[src/rtl/act_pkg.sv]
`default_nettype none
// ============================================================================
// Module      : act_pkg
// Description : Select encoding shared by the ACT-style mux and its pipeline.
// Revision    : 1.0 - initial release
// ============================================================================
package act_pkg;

  // {S1,S0} codes naming which candidate word is routed to the pipeline
  localparam logic [1:0] SEL_D00 = 2'b00;
  localparam logic [1:0] SEL_D01 = 2'b01;
  localparam logic [1:0] SEL_D10 = 2'b10;
  localparam logic [1:0] SEL_D11 = 2'b11;

  // ACT select terms: S1 is an OR of its pair, S0 is an AND of its pair
  function automatic logic [1:0] act_sel(input logic a1, input logic b1,
                                         input logic a0, input logic b0);
    return {a1 | b1, a0 & b0};
  endfunction

endpackage
`default_nettype wire

[src/rtl/act_pipe_stage.sv]
`default_nettype none
// ============================================================================
// Module      : act_pipe_stage
// Description : One valid/ready pipeline slot. Loads when its upstream hands
//               a word over, empties when its word moves downstream.
// Revision    : 1.0 - initial release
// ============================================================================
module act_pipe_stage #(
  parameter int N = 8
) (
  input  logic         CLK,
  input  logic         CLR,
  input  logic         FLUSH,
  input  logic         up_valid,   // upstream moves (or input accepts) into us
  input  logic [N-1:0] up_data,
  input  logic         dn_free,    // downstream can take our word this cycle
  output logic         v,
  output logic [N-1:0] d,
  output logic         free
);

  logic         v_q, v_d;
  logic [N-1:0] d_q, d_d;

  // Next-state: flush drops occupancy only, a load wins over a departure
  always_comb begin
    v_d = v_q;
    d_d = d_q;
    if (FLUSH) begin
      v_d = 1'b0;
    end else if (up_valid) begin
      v_d = 1'b1;
      d_d = up_data;
    end else if (v_q && dn_free) begin
      v_d = 1'b0;
    end
  end

  // State register with synchronous active-low clear of valid and data
  always_ff @(posedge CLK) begin
    if (!CLR) begin
      v_q <= 1'b0;
      d_q <= '0;
    end else begin
      v_q <= v_d;
      d_q <= d_d;
    end
  end

  assign v    = v_q;
  assign d    = d_q;
  // A slot can take a new word if it is empty or its word leaves this cycle
  assign free = !v_q || dn_free;

endmodule
`default_nettype wire

[src/rtl/act_seq_pipe.sv]
`default_nettype none
// ============================================================================
// Module      : act_seq_pipe
// Description : ACT 4:1 select feeding a DEPTH-stage valid/ready pipeline with
//               backpressure, flush and a registered occupancy count.
// Revision    : 1.0 - initial release
// ============================================================================
module act_seq_pipe
  import act_pkg::*;
#(
  parameter int N     = 8,
  parameter int DEPTH = 4,
  parameter int CNT_W = $clog2(DEPTH + 1)
) (
  input  logic             CLK,
  input  logic             CLR,
  input  logic [N-1:0]     D00,
  input  logic [N-1:0]     D01,
  input  logic [N-1:0]     D10,
  input  logic [N-1:0]     D11,
  input  logic             A1,
  input  logic             B1,
  input  logic             A0,
  input  logic             B0,
  input  logic             IN_VALID,
  output logic             IN_READY,
  output logic [N-1:0]     OUT_DATA,
  output logic             OUT_VALID,
  input  logic             OUT_READY,
  input  logic             FLUSH,
  output logic [CNT_W-1:0] OCC,
  output logic [1:0]       SEL
);

  logic [1:0]       w_sel;
  logic [N-1:0]     w_mux;
  logic             w_accept;
  logic             w_drain;
  logic [CNT_W-1:0] occ_q, occ_d;

  assign w_sel = act_sel(A1, B1, A0, B0);
  assign SEL   = w_sel;

  // 4:1 candidate select, sampled by the pipeline only on an accepting edge
  always_comb begin
    w_mux = D00;
    case (w_sel)
      SEL_D00: w_mux = D00;
      SEL_D01: w_mux = D01;
      SEL_D10: w_mux = D10;
      SEL_D11: w_mux = D11;
      default: w_mux = D00;
    endcase
  end

  // Stage chain; free ripples back combinationally from OUT_READY
  for (genvar k = 0; k < DEPTH; k++) begin : g_stage
    logic         v_k;
    logic         free_k;
    logic         up_k;
    logic         dn_k;
    logic [N-1:0] d_k;
    logic [N-1:0] din_k;

    if (k == 0) begin : g_head
      assign up_k  = w_accept;
      assign din_k = w_mux;
    end else begin : g_body
      // previous stage moves into this one
      assign up_k  = g_stage[k-1].v_k && free_k;
      assign din_k = g_stage[k-1].d_k;
    end

    if (k == DEPTH - 1) begin : g_tail
      assign dn_k = OUT_READY;
    end else begin : g_link
      assign dn_k = g_stage[k+1].free_k;
    end

    act_pipe_stage #(
      .N(N)
    ) u_stage (
      .CLK      (CLK),
      .CLR      (CLR),
      .FLUSH    (FLUSH),
      .up_valid (up_k),
      .up_data  (din_k),
      .dn_free  (dn_k),
      .v        (v_k),
      .d        (d_k),
      .free     (free_k)
    );
  end

  assign IN_READY  = g_stage[0].free_k && !FLUSH;
  assign w_accept  = IN_VALID && IN_READY;
  assign OUT_VALID = g_stage[DEPTH-1].v_k;
  assign OUT_DATA  = g_stage[DEPTH-1].d_k;
  // Bubbles move without changing the count, so only the ends matter
  assign w_drain   = OUT_VALID && OUT_READY;

  // Occupancy next-state: +1 on accept, -1 on drain, zero on flush
  always_comb begin
    occ_d = occ_q;
    if (FLUSH) begin
      occ_d = '0;
    end else begin
      occ_d = occ_q + CNT_W'(w_accept) - CNT_W'(w_drain);
    end
  end

  // Occupancy register, updated on the same edge as the stage valid bits
  always_ff @(posedge CLK) begin
    if (!CLR) begin
      occ_q <= '0;
    end else begin
      occ_q <= occ_d;
    end
  end

  assign OCC = occ_q;

endmodule
`default_nettype wire

[config.mk]
export PLATFORM = ihp-sg13g2
export DESIGN_NAME = act_seq_pipe
export DESIGN_NICKNAME = d
export VERILOG_FILES = /design/src/rtl/act_pkg.sv /design/src/rtl/act_pipe_stage.sv /design/src/rtl/act_seq_pipe.sv
export SDC_FILE = /design/constraint.sdc
export NUM_CORES = 1
export LEC_CHECK = 0
export ABC_AREA = 1
export BUFFER_PORTS_ARGS = -buffer_cell sg13g2_buf_2
export CAP_MARGIN = 20
export CELL_PAD_IN_SITES_DETAIL_PLACEMENT = 1
export CELL_PAD_IN_SITES_GLOBAL_PLACEMENT = 1
export CORE_MARGIN = 20
export CORE_UTILIZATION = 25
export CTS_CLUSTER_DIAMETER = 80
export DETAILED_ROUTE_END_ITERATION = 7
export GPL_TIMING_DRIVEN = 1
export PLACE_DENSITY_LB_ADDON = 0.1
export SYNTH_ARGS = -nofsm -noshare
export SYNTH_HDL_FRONTEND = slang
export SYNTH_SLANG_ARGS = --single-unit
[constraint.sdc]
create_clock -name CLK -period 1.05 [get_ports CLK]
set_input_delay 0.105 -clock CLK [delete_from_list [all_inputs] [get_ports CLK]]
set_output_delay 0.105 -clock CLK [all_outputs]
set_load 0.03 [all_outputs]
Yosys cells after proc, flatten, opt, wreduce, memory -nomap -nowiden

Index checks and enable logic that the tools add are counted.

Add/subtract/negate cells: 2
$mul: 0
Divide/modulo/power cells: 0
Order comparisons: 0
Equal/unequal tests: 3
Shifts and indexed selects: 0
Mux-type cells: 9
Bitwise operators: 4
Reduce and logical (&&, ||, !) cells: 25

Operator list:

| operator                                      | count |
|---|---|
| case mux 8 bit (4 select lines)               | 1 |
| 2-to-1 mux 1 bit                              | 8 |
| AND reduction 2 bit                           | 4 |
| nonzero test 2 bit                            | 4 |
| logical AND 1 bit                             | 6 |
| zero test 1 bit                               | 5 |
| == test 2 bit, second input constant          | 2 |
| logical OR 1 bit                              | 4 |
| adder 3 x 1 -> 3 bit                          | 1 |
| subtractor 3 x 1 -> 3 bit                     | 1 |
| == test 2 x 1 -> 1 bit, second input constant | 1 |
| zero test 2 bit                               | 1 |
| inverter 1 bit                                | 2 |
| OR reduction 2 bit                            | 1 |
| AND 1 bit                                     | 1 |
| bitwise OR 1 bit                              | 1 |

Flip-flop bits (word level): 39
Bits in latches: 0
Bits in writable memories: 0
Bits in read-only memories: 0
Bits of input ports: 41
Output and inout bits: 15
Logic and storage cells: 52
Memories kept: 0

Logic depth before layout (Yosys ltp)

Gate-level depths: netlist of the first run.

Depth in word-level cells: 9
Mapped depth: 8
Mapped depth without buffers: 8

Cells and area by module

Synthesis of the first run repeated with hierarchy kept, for this count alone.

Cell total of the unflattened synthesis: 312
Area total of the unflattened synthesis: 4127.5 um2

By module, submodules not included:

| module         | instances | cells each | area an instance (um2) | sequential area each (um2) |
|---|---|---|---|---|
| act_pipe_stage | 4         | 58         | 827.4                  | 440.9 |
| act_seq_pipe   | 1         | 80         | 818.0                  | 147.0 |

Worst setup path before layout of the first run

No wires, ideal clock.

Kind: register to register
From: reg g_stage[3].u_stage.v_q
To: reg occ_q[1] (netlist: OCC[1])
Library setup time: 0.123 ns
Arrival: 0.931 ns
Required time: 0.927 ns
Setup slack: -0.004 ns
Stages on the path, launching flop included: 9
Buffers on the path: 0
Period minus slack after synthesis: 1.054 ns
Cells stage by stage: dfrbpq_1 > inv_1 > nor2_1 > nand4_1 > nand3_1 > nand2_2 > xnor2_1 > xnor2_1 > nor2_1

Word-level cells in the longest chain between the ends: 9
Elaborated cells on any way between the ends: 10
Those cells by class: 2 x add/sub; 8 x reduce/logical

RTL lines:

| item                          | RTL line             | source |
|---|---|---|
| start, declared               | act_pipe_stage.sv:22 | `logic v_q, v_d;` |
| start signal, assigned        | act_pipe_stage.sv:45 | `v_q <= v_d;` |
| zero test 1 bit               | act_pipe_stage.sv:53 | `assign free = !v_q \|\| dn_free;` |
| logical OR 1 bit (4 in a row) | act_pipe_stage.sv:53 |  |
| logical AND 1 bit             | act_seq_pipe.sv:95   | `assign IN_READY = g_stage[0].free_k && !FLUSH;` |
| logical AND 1 bit             | act_seq_pipe.sv:96   | `assign w_accept = IN_VALID && IN_READY;` |
| adder 3 x 1 -> 3 bit          | act_seq_pipe.sv:108  | `occ_d = occ_q + CNT_W'(w_accept) - CNT_W'(w_drain);` |
| subtractor 3 x 1 -> 3 bit *   | act_seq_pipe.sv:108  |  |
| end signal, assigned          | act_seq_pipe.sv:115  | `occ_q <= '0;` |
| end signal, assigned          | act_seq_pipe.sv:117  | `occ_q <= occ_d;` |
| end, declared                 | act_seq_pipe.sv:39   | `logic [CNT_W-1:0] occ_q, occ_d;` |

Mark *: on every way between the ends. The rest lies on a longest branch, timed or not.
A chain may end at the register's enable or synchronous reset.

Worst setup path in the final report of the first run

From: reg g_stage[3].u_stage.v_q
To: reg g_stage[0].u_stage.v_q

Word-level cells in the longest chain between the ends: 8
Elaborated cells on any way between the ends: 10
Those cells by class: 1 x mux; 9 x reduce/logical

RTL lines:

| item                                                   | RTL line |
|---|---|
| zero test 1 bit *                                      | act_pipe_stage.sv:53 |
| logical OR 1 bit * (3 in a row)                        | act_pipe_stage.sv:53 |
| logical OR 1 bit                                       | act_pipe_stage.sv:53 |
| logical AND 1 bit                                      | act_seq_pipe.sv:95 |
| logical AND 1 bit                                      | act_seq_pipe.sv:96 |
| 2-to-1 mux 1 bit or nonzero test 2 bit (tied branches) | n/a |
| end signal, assigned                                   | act_pipe_stage.sv:45 |
| end, declared                                          | act_pipe_stage.sv:22 |

Marked as above.

==> flow_metrics.tcl, run 1 <==
set metrics [dict create \
    drv_slew 0 \
    hold_depth 3 \
    drt_iter0_drc 64 \
    clk_latency_ns 0.22 \
    yosys_register_bits 39 \
    synth.yosys.seq_area_share_pct 54.90 \
    detail_route.first_pass.iterations 4 \
    grt_pass1_vias 2022 \
    gp_congestion 0.5832 \
    synth.largest_area_cell "dfrbpq_1" \
    final_area_mm2 0.004823 \
    p_per_area_mw_per_mm2 628.1 \
    postRouteAntennaNets 0 \
    most-common-layout-cells "buf_2, inv_1, tiehi, buf_1, dfrbpq_1" \
    placedCellCount 339 \
    antenna_found_initial 0 \
    place_worst_setup_slack_ns -0.01764 \
    whs_ns 0.09134 \
    die_h_um 158.0 \
    vdd_ir_drop_max_mv 5.388 \
    vias_per_cell 4.796 \
    numCtsBuffers 9 \
    multiInputGateArea_mm2 0.001234 \
    period_needed_ns 1.019 \
    rsz0062_at_grt "true" \
    max_freq_mhz 981.3 \
    htree_levels 3 \
    maxCapViolCount 0 \
    worstSetupPathType "reg2reg" \
    critical_path_arrival_ns 1.11 \
    critPathCaptureType "register" \
    path_clk_slew_ns 0.04 \
    hp-class "in2reg" \
    final-hold-violation-count 0 \
    p_leak_nw 519.6 \
    die-area_mm2 0.02496 \
    coreArea_mm2 0.01334 \
    clock-sinks 39 \
    maxSlewHeadroom_pct 91.49 \
    required_ns 1.14 \
    placed_cell_area_mm2 0.004482 \
    rows 30 \
    yosysTopAreaCellShare_pct 54.90 \
    post-route-util_pct 36.16 \
    max_slew.worst_pin.slew_ns 0.2135 \
    cts_tree "built" \
    startpoint_type "register" \
    fin_cells 367 \
    rr_worst_depth 10 \
    grt_usage_pct 4.285 \
    sequential_cell_area_mm2 0.001914 \
    cts-root-buf "buf_4" \
    setup_viol_count_final 0 \
    fin_ws_ns 0.03098 \
    rrSetupSlack_ns 0.03 \
    cts_hold_buf 0 \
    vias 1760 \
    die_w_um 158.0 \
    power_mw 3.029 \
    ios 56 \
    antenna_cells 0 \
    portBuffers 55 \
    status "completed" \
    synth_cell_type_count 22 \
    finalCritPeriodShare_pct 97.05 \
    area_delta_synth_final_pct 38.58 \
    nets 403 \
    syn_inst 224 \
    grt_pass1_wl_um 11850 \
    routedWlPerCell_um 20.11 \
    drv_fanout 0 \
    grt_max_degree 9 \
    dp_hpwl_um 6025 \
    synth_area_leaders "dfrbpq_1, o21ai_1, a21oi_1, inv_1, nand3_1" \
    clk_path_buf_depth 2 \
    drive_gt1_share_pct 23.71 \
    avgSynthCellArea_um2 15.54 \
    overflow 0 \
    fin_skew_ns 0.003731 \
    taps 0 \
    synthesis.area_mm2 0.003480 \
    ys_warn_count 1 \
    start_util_pct 26.10 \
    fillers 1001 \
    drc 0 \
    setup_tns_ns 0 \
    final_common_cell "buf_2" \
    routed_wl_um 7381 \
    path_max_fanout 3 \
]
-- per-layer routing --
layer	GRT usage, %	up-vias	routed length [um]
Metal5	0	-	0
Metal4	0	0	2
Metal3	7.809	2	3654
Metal2	9.479	730	3724
Metal1	-	1028	-
-- flip-flops by register name (all words and copies together) (netlist names) --
| signal | cells |
|---|---|
| g_stage.u_stage.v | 4 |
| OCC | 3 |
| g_stage.u_stage.d | 32 |
-- final timing paths --
kind / start / end
setup / recovery: g_stage[3].u_stage.v / g_stage[0].u_stage.v
hold / removal: IN_VALID / g_stage[0].u_stage.v
setup reg to reg: g_stage[3].u_stage.v / g_stage[0].u_stage.v
hold reg to reg: g_stage[3].u_stage.d[2] / g_stage[3].u_stage.d[2]
-- cells in the mapped netlist --
cell type and instances:
a221oi_1 4, nor2b_1 5, inv_2 1, buf_1 7, buf_2 5, dfrbpq_1 39, nor3_1 1, a22oi_1 4
a21oi_2 1, o21ai_1 36, tiehi 1, nor3_2 2, nand2_2 2, nand4_1 7, nor2_2 1, nor2_1 5
and3_1 1, inv_1 42, xnor2_1 2, nand3_1 19, nand2_1 7, a21oi_1 32
-- cell families after synthesis --
logic type / Yosys count / synth area share [%]
and+or+nand+nor: 50 / 13.45
xor gates and xnor gates: 2 / 0.8342
DFF: 39 / 54.90
AOI/OAI and AO/OA: 77 / 21.06
other: 1 / 0.2086
buffers and inverters: 55 / 9.542
-- area by class of cell --
type                            instances  area share [%]
Clock buffer                           15           3.612
Sequential cell                        39           39.69
Inverter                               43           4.891
Multi-Input combinational cell        129           25.58
Timing Repair Buffer                  101           20.24
Tie cell                               39           5.869
Clock inverter                          1          0.1129
-- where the power goes --
group          internal (mW)  switching, mW
clock network          0.381          0.350
logic                  0.107          0.125
registers               2.05         0.0134
-- critical path, cell delays in order (launching register included) --
cell and delay, ns:
dfrbpq_2 0.20, inv_1 0.04, nor2_2 0.06, nand4_1 0.12, buf_1 0.10, buf_1 0.06
buf_1 0.06, buf_1 0.06, buf_1 0.06, buf_1 0.06, a21oi_1 0.06
-- repair_timing --
action,4_1_cts,5_1_grt
setup endpoints to repair,6,27
setup buffers,8,5
gates cloned,0,0
gates resized for setup,7,4
pin swaps,4,5
No activity file was read; power rests on OpenSTA's default activity.
==> inputs of run 2 (changes only) <==
Settings changed: CORE_UTILIZATION 25 to 40.
==> run 2 against run 1 <==
Net effect: via count decreased by 0.63%; sequential share of layout area rose by 2.0 points; utilization rose by 21 points; design area fell by 4.7%; power down 3.7%; critical endpoint is now OCC[1]; largest power group unchanged.
==> flow_metrics.tcl, run 2 (synthesized netlist as in run 1, its figures left out) <==
set metrics [dict create \
    cts-root-buf "buf_4" \
    clk_path_buf_depth 2 \
    fillers 588 \
    critPathCaptureType "register" \
    cts_tree "built" \
    path_clk_slew_ns 0.04 \
    routedWlPerCell_um 19.98 \
    path_max_fanout 3 \
    antenna_found_initial 0 \
    rrSetupSlack_ns 0.02 \
    max_slew.worst_pin.slew_ns 0.3017 \
    drt_iter0_drc 66 \
    coreArea_mm2 0.008054 \
    die-area_mm2 0.01776 \
    finalCritPeriodShare_pct 98.26 \
    worstSetupPathType "reg2reg" \
    metal3_length_um 3065 \
    drive_gt1_share_pct 23.01 \
    grt_max_degree 9 \
    fin_skew_ns 0.005000 \
    area_delta_synth_final_pct 32.01 \
    maxCapViolCount 0 \
    die_w_um 133.3 \
    gp_congestion 0.5860 \
    routed_wl_um 7032 \
    max_freq_mhz 969.3 \
    htree_levels 3 \
    drv_slew 0 \
    critPathMostFrequentCell "xnor2_1" \
    hold_depth 3 \
    vias_per_cell 4.969 \
    ios 56 \
    portBuffers 55 \
    start_util_pct 43.21 \
    grt_pass1_vias 1869 \
    drv_fanout 0 \
    rows 23 \
    p_leak_nw 197.6 \
    sequential_cell_area_mm2 0.001914 \
    overflow 0 \
    p_per_area_mw_per_mm2 634.9 \
    drc 0 \
    vias 1749 \
    startpoint_type "register" \
    setup_viol_count_final 0 \
    vdd_ir_drop_max_mv 4.324 \
    most-common-layout-cells "buf_2, inv_1, tiehi" \
    final-hold-violation-count 0 \
    rsz0062_at_grt "true" \
    multiInputGateArea_mm2 0.001234 \
    die_h_um 133.3 \
    power_mw 2.917 \
    status "completed" \
    postRouteAntennaNets 0 \
    clock-sinks 39 \
    dp_hpwl_um 5676 \
    setup_tns_ns 0 \
    wl_metal2_um 3884 \
    numCtsBuffers 9 \
    period_needed_ns 1.032 \
    maxSlewHeadroom_pct 87.97 \
    rr_worst_depth 8 \
    slowest_stage "dfrbpq_2" \
    grt_pass1_wl_um 10900 \
    critical_path_arrival_ns 1.13 \
    required_ns 1.15 \
    metal4_length_um 81 \
    nets 394 \
    hp-class "in2reg" \
    cp_slowest_stage_delay_ns 0.20 \
    clk_latency_ns 0.23 \
    largest_reg_flops 32 \
    final_common_cell "buf_2" \
    crit_chain "inv_2 -> nor2_2 -> nand4_1 -> nand3_1 -> nand2_2 -> xnor2_1 -> xnor2_1 -> nor2_1" \
    whs_ns 0.08761 \
    grt_usage_pct 5.570 \
    taps 0 \
    detail_route.first_pass.iterations 4 \
    antenna_cells 0 \
]
## run 2: cell types whose count changed in the layout (fill, tap and decap cells not counted)
cell	before	now
buf_1	39	31
buf_8	5	0
buf_16	1	0
buf_2	60	59
inv_1	43	42
inv_2	1	2
## run 2: report_power, final
group          total, mW  internal (mW)  switching [mW]
Clock              0.638          0.316           0.321
Sequential          2.07           2.05          0.0132
Combinational      0.212         0.0916           0.120
## run 2: per-layer routing
metal | global-route usage (%) | share of wire (%)
Metal2 | 14.13 | 55
Metal3 | 8.811 | 44
Metal4 | 0 | 1.2
Metal5 | 0 | 0
## run 2: worst max-delay path: cells and delay by family, from the launching register on
family	cells	cell delay, ns
xor gates and xnor gates	2	0.24
buffers and inverters	1	0.03
DFF	1	0.20
and+or+nand+nor	5	0.43
## run 2: stage by stage
step                      area [um2]  std cells  setup WS (ns)  util, %
after floorplan                 3758        262        0.05133        -
after global placement          4369        332        0.02239    54.25
after detailed placement        4369        332       -0.03269    54.25
after CTS                       4554        348      -0.005740    56.54
after global routing            4594        352       -0.07263    57.04
final                           4594        352        0.01830    57.04
## run 2: worst paths after layout
path / end / from
hold reg to reg: g_stage[3].u_stage.d[4] / g_stage[3].u_stage.d[4]
setup / recovery: OCC[1] / g_stage[3].u_stage.v
hold / removal: g_stage[0].u_stage.v / IN_VALID
setup reg to reg: OCC[1] / g_stage[3].u_stage.v
## run 2: timing repair
item / in CTS / in global routing
resized for setup: 2 / 4
endpoints found under the setup margin: 6 / 23
hold buffers: 0 / 0
setup buffers: 6 / 5
pin swaps: 1 / 4
## run 2: cell type report
| cell class | count | area share (%) |
|---|---|---|
| Clock inverter | 1 | 0.1185 |
| Tie cell | 39 | 6.161 |
| Timing Repair Buffer | 92 | 17.18 |
| Sequential cell | 39 | 41.67 |
| Multi-Input combinational cell | 129 | 26.86 |
| Clock buffer | 9 | 2.844 |
| Inverter | 43 | 5.174 |
==> inputs of run 3 (changes only) <==
Settings changed: CTS_BUF_LIST from default to sg13g2_buf_8.
==> run 3 against run 2 <==
Net effect: combinational power barely moved; wire length down 0.68%; via count up 1.2%; non-clock buffer count is the same; clock skew down 0.0030 ns; highest routed layer is now Metal5; utilization rose by 1.1 points; global-route usage is 0.057 points lower.
==> flow_metrics.tcl, run 3 (synthesized netlist as in run 1, its figures left out) <==
set metrics [dict create \
    p_per_area_mw_per_mm2 702.7 \
    portBuffers 55 \
    clock-sinks 39 \
    period_needed_ns 1.041 \
    final_area_mm2 0.004681 \
    p_seq_share_pct 63.1 \
    max_freq_mhz 960.6 \
    drive_gt1_share_pct 23.01 \
    drv_slew 0 \
    cts_tree "built" \
    routed_wl_um 6984 \
    rows 23 \
    critPathCaptureType "register" \
    maxCapViolCount 0 \
    antenna_found_initial 0 \
    nets 394 \
    final_common_cell "buf_2" \
    vdd_ir_drop_max_mv 4.343 \
    critical_path_arrival_ns 1.08 \
    overflow 0 \
    htree_levels 3 \
    routedWlPerCell_um 19.84 \
    numCtsBuffers 9 \
    switchingPower_mw 0.5053 \
    path_clk_slew_ns 0.03 \
    ios 56 \
    comb_power_share_pct 6.4 \
    rsz0062_at_grt "true" \
    startpoint_type "register" \
    largest_reg_flops 32 \
    max_slew.worst_pin.slew_ns 0.3028 \
    area_delta_synth_final_pct 34.52 \
    vias 1770 \
    vias_per_cell 5.028 \
    gp_congestion 0.5860 \
    clk_path_buf_depth 2 \
    detail_route.first_pass.iterations 4 \
    grt_pass1_vias 1845 \
    rrSetupSlack_ns 0.009 \
    p_clk_share_pct 30.5 \
    drv_fanout 0 \
    finalCritPeriodShare_pct 99.15 \
    grt_usage_pct 5.513 \
    setup_tns_ns 0 \
    setup_viol_count_final 0 \
    required_ns 1.09 \
    coreArea_mm2 0.008054 \
    final-hold-violation-count 0 \
    cts-root-buf "buf_8" \
    p_int_mw 2.784 \
    fin_ws_ns 0.008958 \
    most-common-layout-cells "buf_2, inv_1, tiehi" \
    fin_skew_ns 0.001978 \
    postRouteAntennaNets 0 \
    dp_hpwl_um 5676 \
    taps 0 \
    die_w_um 133.3 \
    path_max_fanout 3 \
    placed_cell_area_mm2 0.004369 \
    antenna_cells 0 \
    grt_pass1_wl_um 10740 \
    maxSlewHeadroom_pct 87.92 \
    start_util_pct 43.21 \
    whs_ns 0.1474 \
    drc 0 \
    power_mw 3.289 \
    p_leak_nw 195.7 \
    drt_iter0_drc 63 \
    place_worst_setup_slack_ns -0.03269 \
    die_h_um 133.3 \
    worstSetupPathType "reg2reg" \
    status "completed" \
    die-area_mm2 0.01776 \
    p_sw_share_pct 15.36 \
    grt_max_degree 9 \
    hp-class "in2reg" \
    clk_latency_ns 0.17 \
]
## run 3: cell count changes in the layout (fill, tap and decap cells not counted)
cell / before / now
buf_1: 31 / 30
buf_4: 11 / 3
buf_8: 0 / 9
dfrbpq_1: 37 / 38
dfrbpq_2: 2 / 1
## run 3: metrics by stage
step                instances  utilization (%)
floorplan                 262                -
CTS                       348            57.56
global placement          332            54.25
global route              352            58.12
finish                    352            58.12
detailed placement        332            54.25
## run 3: repair_timing
item	CTS	global route
setup buffers	6	5
hold buffers	0	0
cloned	0	0
endpoints found under the setup margin	5	19
pin swaps	1	5
resized for setup	2	3
## run 3: area by class of cell
class | instances | area, um2
sequential | 39 | 1912
inverter | 43 | 237.7
fill | 581 | 3373
clock buffer | 9 | 212.3
multi-input combinational | 129 | 1234
tie | 39 | 283.0
clock inverter | 1 | 5.443
timing repair buffer | 92 | 796.5
## run 3: worst paths after layout
path,start,endpoint,depth (start not counted)
worst max-delay path,g_stage[3].u_stage.v,OCC[1],8
worst min-delay path,IN_VALID,g_stage[0].u_stage.v,3
worst min register to register,g_stage[3].u_stage.d[4],g_stage[3].u_stage.d[4],2
worst max register to register,g_stage[3].u_stage.v,OCC[1],8
## run 3: power by group through the flow
stage | Sequential, mW | Combinational, mW | Clock [mW]
finish | 2.07 | 0.211 | 1.00
CTS | 2.07 | 0.207 | 1.03
global placement | 2.09 | 0.201 | 0
detailed placement | 2.09 | 0.206 | 0
floorplan | 2.09 | 0.112 | 0
global route | 2.08 | 0.238 | 1.08
## run 3: metal layers
| metal | vias up | track usage, % | wire, um |
|---|---|---|---|
| Metal5 | - | 0 | 3 |
| Metal4 | 2 | 0 | 51 |
| Metal3 | 18 | 8.710 | 3086 |
| Metal2 | 741 | 14.00 | 3841 |
| Metal1 | 1009 | - | - |
## run 3: worst max-delay path: stages (launching register included)
cell and delay, ns:
dfrbpq_2 0.19, inv_2 0.03, nor2_2 0.07, nand4_1 0.14, nand3_1 0.09, nand2_2 0.08
xnor2_1 0.13, xnor2_1 0.11, nor2_1 0.06
